<file path="src/rtl/handshake_pack_upsizer_pkg.sv">
// Shared constants and lane-decode helpers for the 32-bit beat packer.
package handshake_pack_upsizer_pkg;

  // Input beat width; fixed for the whole handshake chain.
  localparam int unsigned DATA_W    = 32;
  // Widest supported word, in beats; the helpers decode into this many lanes.
  localparam int unsigned MAX_RATIO = 16;
  localparam int unsigned MAX_CNT_W = $clog2(MAX_RATIO);

  typedef logic [MAX_RATIO-1:0] lane_vec_t;

  // Low (cnt+1) bits set: the lanes filled once beat number cnt is written.
  function automatic lane_vec_t keep_mask(input logic [MAX_CNT_W-1:0] cnt);
    lane_vec_t mask;
    mask = '0;
    for (int unsigned i = 0; i < MAX_RATIO; i++) begin
      mask[i] = (i <= 32'(cnt));
    end
    return mask;
  endfunction

  // One-hot lane select: the lane that beat number cnt is written into.
  function automatic lane_vec_t lane_sel(input logic [MAX_CNT_W-1:0] cnt);
    lane_vec_t sel;
    sel = '0;
    for (int unsigned i = 0; i < MAX_RATIO; i++) begin
      sel[i] = (i == 32'(cnt));
    end
    return sel;
  endfunction

endpackage

</file>
<file path="src/rtl/handshake_pack_upsizer_pack_out_slice.sv">
// Registered output stage of the packer: holds the packed word, its keep
// mask and last flag, and the valid bit with load / hold / clear behaviour.
module pack_out_slice
  import handshake_pack_upsizer_pkg::*;
#(
  parameter int unsigned RATIO = 4
) (
  input  logic                    clk,
  input  logic                    rst_n,
  input  logic                    load_i,
  input  logic [DATA_W*RATIO-1:0] word_i,
  input  logic [RATIO-1:0]        keep_i,
  input  logic                    last_i,
  input  logic                    ready_i,
  output logic                    valid_o,
  output logic [DATA_W*RATIO-1:0] data_o,
  output logic [RATIO-1:0]        keep_o,
  output logic                    last_o
);

  logic                    valid_q, valid_d;
  logic [DATA_W*RATIO-1:0] data_q, data_d;
  logic [RATIO-1:0]        keep_q, keep_d;
  logic                    last_q, last_d;

  // Next-state: a load wins over a clear, so a word taken in the same cycle a
  // new one closes is replaced without a bubble. load_i is only raised when
  // the upstream beat was accepted, which already implies the held word is
  // gone or absent, so the overwrite never loses a word.
  always_comb begin
    // NOTE: every signal gets a default first so no path leaves it unassigned
    // and no latch is inferred.
    valid_d = valid_q;
    data_d  = data_q;
    keep_d  = keep_q;
    last_d  = last_q;
    if (load_i) begin
      valid_d = 1'b1;
      data_d  = word_i;
      keep_d  = keep_i;
      last_d  = last_i;
    end else if (ready_i) begin
      valid_d = 1'b0;
    end
  end

  // Output registers; payload holds while the word waits for the consumer.
  always_ff @(posedge clk or negedge rst_n) begin
    if (!rst_n) begin
      valid_q <= 1'b0;
      data_q  <= '0;
      keep_q  <= '0;
      last_q  <= 1'b0;
    end else begin
      // NOTE: non-blocking assignments so every register samples the
      // pre-edge values, independent of statement order.
      valid_q <= valid_d;
      data_q  <= data_d;
      keep_q  <= keep_d;
      last_q  <= last_d;
    end
  end

  assign valid_o = valid_q;
  assign data_o  = data_q;
  assign keep_o  = keep_q;
  assign last_o  = last_q;

endmodule

</file>
<file path="src/rtl/handshake_pack_upsizer.sv">
// Packs RATIO consecutive 32-bit valid/ready beats into one wide word, lane 0
// first. s_last closes a partial word early; m_keep marks the filled lanes.
module handshake_pack_upsizer
  import handshake_pack_upsizer_pkg::*;
#(
  parameter int unsigned RATIO = 4
) (
  input  logic                    clk,
  input  logic                    rst_n,
  input  logic                    s_valid,
  input  logic [DATA_W-1:0]       s_data,
  input  logic                    s_last,
  output logic                    s_ready,
  output logic                    m_valid,
  output logic [DATA_W*RATIO-1:0] m_data,
  output logic [RATIO-1:0]        m_keep,
  output logic                    m_last,
  input  logic                    m_ready
);

  localparam int unsigned      CNT_W     = $clog2(RATIO);
  localparam int unsigned      WORD_W    = DATA_W * RATIO;
  localparam logic [CNT_W-1:0] LAST_LANE = CNT_W'(RATIO - 1);

  logic [CNT_W-1:0]  cnt_q, cnt_d;
  logic [WORD_W-1:0] acc_q, acc_d;
  logic              s_fire;
  logic              closing;
  logic [RATIO-1:0]  lane_hit;
  logic [RATIO-1:0]  word_keep;
  logic [WORD_W-1:0] word;

  // Ready depends only on the output register state and the consumer, never
  // on s_valid, so there is no combinational loop through the upstream stage.
  assign s_ready = ~m_valid | m_ready;
  assign s_fire  = s_valid & s_ready;
  assign closing = (cnt_q == LAST_LANE) | s_last;

  assign lane_hit  = RATIO'(lane_sel(MAX_CNT_W'(cnt_q)));
  assign word_keep = RATIO'(keep_mask(MAX_CNT_W'(cnt_q)));

  // Word presented to the output slice: lanes below cnt from the
  // accumulator, lane cnt from the incoming beat, lanes above cnt zero.
  always_comb begin
    word = '0;
    for (int unsigned k = 0; k < RATIO; k++) begin
      if (word_keep[k]) begin
        word[k*DATA_W +: DATA_W] = lane_hit[k] ? s_data : acc_q[k*DATA_W +: DATA_W];
      end
    end
  end

  // Packer next-state: fill one lane per non-closing beat, restart on close.
  always_comb begin
    cnt_d = cnt_q;
    acc_d = acc_q;
    if (s_fire) begin
      if (closing) begin
        cnt_d = '0;
        acc_d = '0;
      end else begin
        cnt_d = cnt_q + CNT_W'(1);
        for (int unsigned k = 0; k < RATIO; k++) begin
          if (lane_hit[k]) begin
            acc_d[k*DATA_W +: DATA_W] = s_data;
          end
        end
      end
    end
  end

  // Packer state: beat counter and partial-word accumulator.
  always_ff @(posedge clk or negedge rst_n) begin
    if (!rst_n) begin
      cnt_q <= '0;
      // NOTE: the wide accumulator is reset on purpose: a reset mid-word must
      // discard the partial data, and the word mux never sees stale lanes.
      acc_q <= '0;
    end else begin
      cnt_q <= cnt_d;
      acc_q <= acc_d;
    end
  end

  pack_out_slice #(
    .RATIO (RATIO)
  ) u_out (
    .clk     (clk),
    .rst_n   (rst_n),
    .load_i  (s_fire & closing),
    .word_i  (word),
    .keep_i  (word_keep),
    .last_i  (s_last),
    .ready_i (m_ready),
    .valid_o (m_valid),
    .data_o  (m_data),
    .keep_o  (m_keep),
    .last_o  (m_last)
  );

endmodule

</file>
<file path="config.mk">
export PLATFORM = asap7
export DESIGN_NAME = handshake_pack_upsizer
export DESIGN_NICKNAME = d
export VERILOG_FILES = /design/src/rtl/handshake_pack_upsizer_pkg.sv /design/src/rtl/handshake_pack_upsizer_pack_out_slice.sv /design/src/rtl/handshake_pack_upsizer.sv
export SDC_FILE = /design/constraint.sdc
export NUM_CORES = 1
export LEC_CHECK = 0
export BUFFER_PORTS_ARGS = -buffer_cell BUFx2_ASAP7_75t_R
export CELL_PAD_IN_SITES_DETAIL_PLACEMENT = 0
export CELL_PAD_IN_SITES_GLOBAL_PLACEMENT = 1
export CORE_MARGIN = 1.5
export CORE_UTILIZATION = 25
export CORNER = BC
export CTS_BUF_LIST = BUFx8_ASAP7_75t_R
export DETAILED_ROUTE_END_ITERATION = 6
export PLACE_DENSITY = 0.49
export RECOVER_POWER = 100
export SETUP_SLACK_MARGIN = 5.0
export SKIP_CTS_REPAIR_TIMING = 1
export SLEW_MARGIN = 20
export SYNTH_ARGS = -nofsm -noshare
export SYNTH_HDL_FRONTEND = slang
export SYNTH_HIERARCHICAL = 1
export SYNTH_MINIMUM_KEEP_SIZE = 0
export SYNTH_SLANG_ARGS = --single-unit
</file>
<file path="constraint.sdc">
# times in ps, capacitances in fF
create_clock -name clk -period 180 [get_ports clk]
set_input_delay 0 -clock clk [delete_from_list [all_inputs] [get_ports clk]]
set_output_delay 0 -clock clk [all_outputs]
set_load 10 [all_outputs]
</file>
-- Yosys cells after proc, flatten, opt, wreduce, memory -nomap -nowiden
Cells that the tools add are included.
- register bits: 264
- latch bits: 0
- RAM bits: 0
- ROM bits: 0
- bits of input ports: 37
- output and inout port bits: 135
- logic and storage cells: 32
- memories: 0
- add/subtract/negate cells: 1
- multipliers: 0
- div/mod/pow operators: 0
- $lt $le $gt $ge: 3
- equality and inequality tests: 4
- shift operators: 0
- muxes and demuxes: 11
- bitwise gates (word level): 5
- reductions and logical operators: 2
- operator list (operator ; number):
    32-bit two-way mux ; 7
    128-bit two-way mux ; 1
    2-bit == test, first input constant ; 2
    2-bit less-or-equal comparator, first input constant ; 2
    2-bit by 1-bit adder with 2-bit output, second input constant ; 1
    1-bit bitwise AND ; 2
    1-bit by 2-bit == test with 1-bit output, first input constant ; 1
    2-bit == test, second input constant ; 1
    1-bit by 2-bit less-or-equal comparator with 1-bit output, first input constant ; 1
    2-bit zero test ; 1
    1-bit two-way mux ; 2
    2-bit two-way mux ; 1
    1-bit bitwise OR ; 2
    2-bit nonzero test ; 1
    1-bit NOT ; 1

-- Longest topological paths before layout
Gate-level depths: netlist of run 1.
- depth after elaboration: 5
- depth in mapped cells: 9
- gate-level depth less buffers: 6

-- By module
The synthesis of run 1 kept the hierarchy.
- by module, submodules not included (module ; instances ; cells an instance ; area each (um^2) ; seq. area each (um^2)):
    pack_out_slice ; 1 ; 566 ; 83.208 ; 50.797
    handshake_pack_upsizer ; 1 ; 562 ; 78.615 ; 37.150

-- Worst setup path before layout of run 1
OpenSTA, ideal clock, no wires.
- kind: register to register
- start: reg u_out.valid_q (netlist: u_out/valid_o)
- end: reg u_out.data_q[100] (netlist: u_out/data_o[100])
- setup time: 14.8 ps
- arrival time: 210.8 ps
- required time: 165.2 ps
- path slack: -45.7 ps
- cell stages (with the launch flop): 10
- buffers on the path: 3
- period minus slack after synthesis: 225.7 ps
- cell sequence: DFFASRHQNx1 INVx1 INVx1 OA21x2 OA21x2 BUFx6f INVx3 BUFx6f BUFx3 AO21x1
- longest elaborated chain between the ends: 4
- RTL lines (what ; RTL line ; source):
    from (decl) ; handshake_pack_upsizer_pack_out_slice.sv:21 ; logic valid_q, valid_d;
    from (signal assigned) ; handshake_pack_upsizer_pack_out_slice.sv:57 ; valid_q <= valid_d;
    1-bit NOT ; handshake_pack_upsizer.sv:35 ; assign s_ready = ~m_valid | m_ready;
    1-bit bitwise OR ; handshake_pack_upsizer.sv:35 ;
    1-bit bitwise AND ; handshake_pack_upsizer.sv:36 ; assign s_fire = s_valid & s_ready;
    1-bit bitwise AND ; handshake_pack_upsizer.sv:90 ; .load_i (s_fire & closing),
    to (signal assigned) ; handshake_pack_upsizer_pack_out_slice.sv:58 ; data_q <= data_d;
    to (decl) ; handshake_pack_upsizer_pack_out_slice.sv:22 ; logic [DATA_W*RATIO-1:0] data_q, data_d;
Every way passes these cells.
A chain may end at the register's enable or synchronous reset.

-- Final worst setup path of run 1
- start: reg u_out.valid_q (netlist: u_out/valid_o)
- end: reg u_out.data_q[29] (netlist: u_out/data_o[29])
The elaborated chain is that of the path after synthesis.

==> metrics.cfg, run 1 <==
[grt]
grt_max_degree=48
grtUsageTotal=0.0673
grt_pass1_wl_um=6720
overflow=0
first_global_vias=10604

[setup_path]
rr_worst_depth=9
worst-path-max-fanout=18
cp.required_ps=232
worstSetupPathType=flop to flop
cp-start-kind=flop
rrSetupSlack_ps=-13
setup.worst_path.end_class=flop
worstPathArrival_ps=245

[floorplanning]
core-area_um2=637
start_util=0.254
die_y_um=28.4
io_pins=172
num_rows=93
dieArea_um2=809
dieWidth_um=28.4

[worst_hold_path]
holdCritPathClass=input pin to flop
whs_path_depth=5

[power_and_ir_drop]
p_int_uw=5010
power_frac_seq=0.285
p_leak_uw=0.108
pwr-share-comb=0.527
power_density_nw_per_um2=41500
p_sw_frac=0.445
power_switching_uw=4010
clock_power_share=0.188
peakVddDrop_mv=9.84

[timing]
hold_viol=0
finalCritPeriodShare=1.07
fin_ws_ps=-13.1
rsz0062_at_grt=yes
clock_skew_ps=3.93
max_freq_ghz=5.18
worstMarginPinSlew_ps=159
period_needed_ps=193
final_max_slew_viol_count=0
slew_headroom=0.503
setup_viol=164

[drt]
dr.pass1.iters=4
drtAntennaViolNets=0
wl_m2_um=2060
drt-wirelength-per-cell_um=2.57
wl_m3_um=2400
dr_wl_m4_um=457
dr_total_vias=12666
drc=0
dr.first_iter.drc_count=226
vias_per_cell=6.41
wl_um=5070

[status]
violations=negative setup slack
status=complete, but fails checks

[yosys]
synth.distinct_cells=23
synth-warning-count=33
yosysMostFrequentCell=INVx1
synth_top_area_cell=DFFASRHQNx1
synth_area_um2=162
ys_top_cells_by_count=235 x INVx1, 232 x DFFASRHQNx1, 168 x AND2x2
ys_seq_elements=232
synthFlopType=DFFASRHQNx1
syn-instance-count=1128
yosysTopAreaCellShare=0.543
synth_area_leaders=DFFASRHQNx1 54%, AND2x2 9.1%, AO21x1 8.9%
syn_avg_cell_area_um2=0.143
async_flop_share=1.00
seq_area_frac_synth=0.543

[clocking]
cts.sinks=232
clock-root-buffer=BUFx8
htree_levels=1
cts_tree=done
path_clk_slew_ps=12
clk_latency_ps=66
cts_buffer_depth=3
cts_buffers=30

[final_layout]
fill_cells=3197
final_nets=1758
design_area_um2=217
multiInputGateArea_um2=56.8
syn2layout_area_growth_pct=34.2
seq_area_um2=87.9
antenna_cells=0
drive_gt1_frac=0.384
utilization=0.341

[place]
gp_routability_congestion=0.527
pre_cts_ws_ps=-7.33
dpl_cell_area_um2=192
dp_hpwl_um=3130
numPortBuffers=171

[flow_run]
drv_cap=0

[registers in the layout, summed over array words and instances (netlist names)]
register and count:
acc_q 96, cnt_q 2, u_out/data_o 128, u_out/keep_o 4, u_out/last_o 1, u_out/valid_o 1
[placed cells by master (no fill, tap or decap), types with 37 or more instances in the layout]
cell and count:
BUFx2 329, AO21x1 165, AO32x1 97, BUFx8 37, AND2x2 146, BUFx6f 41
INVx1 245, DFFASRHQNx1 232, TIEHIx1 233
[worst max-delay path, cell delays in order, from the launching register on]
cell,delay (ps)
DFFASRHQNx1,48
INVx3,8
INVx2,6
OA21x2,16
OA21x2,23
BUFx3,16
BUFx6f,14
BUFx12f,14
AND2x2,17
AO21x1,11
[per-layer routing]
layer,vias up,track usage,part of all wire
M1,4629,-,-
M2,7262,0.157,0.41
M3,624,0.132,0.47
M4,151,0.0240,0.090
M5,0,0.0166,0.030
M6,0,0,0
M7,-,0,0
[metrics by stage]
stage                     instances  power [uW]  TNS, ps  hold slack [ps]
after floorplan                1359        6100    -1479            -16.9
after global placement         1749        7080     -589             12.5
after global routing           1975        9360    -1864          -0.0722
final                          1975        9020    -1125             1.42
after CTS                      1802        8800     -729            -60.0
after detailed placement       1749        7080     -448             12.6
[power by group through the flow]
stage	clock network (uW)	logic (uW)	registers, uW
after floorplan	0	3510	2590
after global placement	0	4470	2610
after detailed placement	0	4470	2610
after CTS	1730	4490	2580
after global routing	1800	4960	2600
final	1700	4750	2570
[layout make-up]
type | instances | area share
multi-input cells | 570 | 0.262
well taps | 233 | 0.0313
repair inverters | 1 | 0.000671
inverters | 238 | 0.0489
clock buffers | 37 | 0.0298
flip-flops and latches | 232 | 0.405
clock inverters | 16 | 0.00363
tie cells | 233 | 0.0469
repair buffers | 415 | 0.172
[final timing paths]
| check | startpoint | endpoint |
|---|---|---|
| worst max register to register | u_out/valid_o | u_out/data_o[29] |
| worst min-delay path | s_data[3] | acc_q[3] |
| worst max-delay path | u_out/valid_o | u_out/data_o[29] |
| worst min register to register | acc_q[57] | acc_q[57] |
| max in group asynchronous | rst_n | u_out/data_o[45] |
| min in group asynchronous | rst_n | u_out/data_o[15] |
[cell families (layout without fill, tap and decap cells)]
logic type | Yosys count | count (layout) | synth area share
XOR/XNOR | 1 | 1 | 0.00108
buffers and inverters | 324 | 707 | 0.113
AND/OR/NAND/NOR | 234 | 234 | 0.126
other | 2 | 233 | 0.000541
flip-flops | 232 | 232 | 0.543
AO/OA/AOI/OAI | 335 | 335 | 0.216
(Power assumes the default switching activity.)
==> run 2: changes to the inputs <==
--- a/config.mk
+++ b/config.mk
@@ -17,6 +17,7 @@
 export RECOVER_POWER = 100
 export SETUP_SLACK_MARGIN = 5.0
 export SKIP_CTS_REPAIR_TIMING = 1
+export SKIP_LAST_GASP = 1
 export SLEW_MARGIN = 20
 export SYNTH_ARGS = -nofsm -noshare
 export SYNTH_HDL_FRONTEND = slang
==> metrics.cfg, run 2 (same netlist as run 1, synthesis figures left out) <==
[setup_path]
rrSetupSlack_ps=-13
rr_worst_depth=9
crit_start=u_out/valid_o
cp-endpoint=u_out/data_o[29]
cp.required_ps=232
worst-path-max-fanout=18
r2r-end=u_out/data_o[29]
r2r-start=u_out/valid_o
setup.worst_path.end_class=flop
worstPathArrival_ps=245
worstSetupPathType=flop to flop
cp-start-kind=flop

[power_and_ir_drop]
p_sw_frac=0.445
clock_power_share=0.189
power_density_nw_per_um2=41500
peakVddDrop_mv=9.84
power_frac_seq=0.285
p_int_uw=5010
power_switching_uw=4010
p_total_uw=9020
pwr-share-comb=0.526
p_leak_uw=0.108

[timing]
hold_viol=0
setup_viol=161
rsz0062_at_grt=yes
fin_ws_ps=-12.9
period_needed_ps=193
clock_skew_ps=4.02
max_freq_ghz=5.18
fin_hold_ws_ps=0.919
worstMarginPinSlew_ps=159
slew_headroom=0.504
finalCritPeriodShare=1.07
finalSetupTns_ps=-1100
final_max_slew_viol_count=0

[grt]
grt_pass1_wl_um=6720
first_global_vias=10604
grtUsageTotal=0.0673
grt_max_degree=48
overflow=0

[place]
numPortBuffers=171
dpl_cell_area_um2=192
dp_hpwl_um=3130
gp_routability_congestion=0.527

[clocking]
clock-root-buffer=BUFx8
path_clk_slew_ps=12
clk_latency_ps=66
cts_tree=done
cts_buffers=30
htree_levels=1
cts_buffer_depth=3
cts.sinks=232

[status]
status=complete, but fails checks
violations=negative setup slack

[final_layout]
design_area_um2=217
syn2layout_area_growth_pct=34.2
drive_gt1_frac=0.384
final_cell_mix=329 x BUFx2, 245 x INVx1, 233 x TIEHIx1
antenna_cells=0
final_common_cell=BUFx2
largest_register_ffs=128
final_nets=1758

[flow_run]
drv_cap=0

[drt]
drtAntennaViolNets=0
dr.pass1.iters=4
drc=0
dr_total_vias=12669
vias_per_cell=6.41
drt-wirelength-per-cell_um=2.57
dr.first_iter.drc_count=220
wl_um=5070

[worst_hold_path]
holdCritPathClass=input pin to flop

[floorplanning]
core-area_um2=637
die_y_um=28.4
dieArea_um2=809
dieWidth_um=28.4
num_rows=93
start_util=0.254
io_pins=172

-- run 2: worst min path at each step --
| stage | startpoint | to | slack, ps | cells after the start |
|---|---|---|---|---|
| detailed placement | m_ready | u_out/valid_o | 13 | 2 |
| CTS | rst_n | u_out/data_o[118] | -60 | 1 |
| floorplan | rst_n | acc_q[0] | -17 | 0 |
| finish | s_data[3] | acc_q[3] | 0.9 | 5 |
| global route | s_data[3] | acc_q[3] | -0.07 | 5 |
| global placement | m_ready | u_out/valid_o | 12 | 2 |
-- run 2: power groups by stage --
stage               registers (uW)  logic, uW  clock network (uW)
global placement              2610       4470                   0
global route                  2600       4950                1800
finish                        2570       4750                1700
CTS                           2580       4490                1730
detailed placement            2610       4470                   0
floorplan                     2590       3510                   0
-- run 2: per-layer routing --
| metal | GRT usage | wire length, um | vias to the layer above |
|---|---|---|---|
| M7 | 0 | 0 | - |
| M6 | 0 | 0 | 0 |
| M5 | 0.0166 | 151 | 0 |
| M4 | 0.0240 | 452 | 149 |
| M3 | 0.132 | 2400 | 633 |
| M2 | 0.157 | 2070 | 7258 |
| M1 | - | - | 4629 |
-- run 2: critical path, cell delays in order, from the launching register on --
cell and delay (ps):
DFFASRHQNx1 48, INVx3 8, INVx2 6, OA21x2 16
OA21x2 23, BUFx3 16, BUFx6f 14, BUFx12f 14
AND2x2 17, AO21x1 11
-- run 2: area by class of cell --
cell class | instances | area [um^2]
fillers | 3197 | 420
flip-flops and latches | 232 | 87.9
multi-input cells | 570 | 56.8
repair buffers | 415 | 37.3
inverters | 238 | 10.6
tie cells | 233 | 10.2
well taps | 233 | 6.79
clock buffers | 37 | 6.47
clock inverters | 16 | 0.787
repair inverters | 1 | 0.146
-- run 2: stage by stage --
| stage | std cells | setup WS, ps | util |
|---|---|---|---|
| 2_1_floorplan | 1359 | -14.3 | - |
| 6_report | 1975 | -12.9 | 0.341 |
| 5_1_grt | 1975 | -17.4 | 0.341 |
| 3_5_place_dp | 1749 | -7.33 | 0.301 |
| 3_3_place_gp | 1749 | -11.5 | 0.301 |
| 4_1_cts | 1802 | -10.2 | 0.312 |
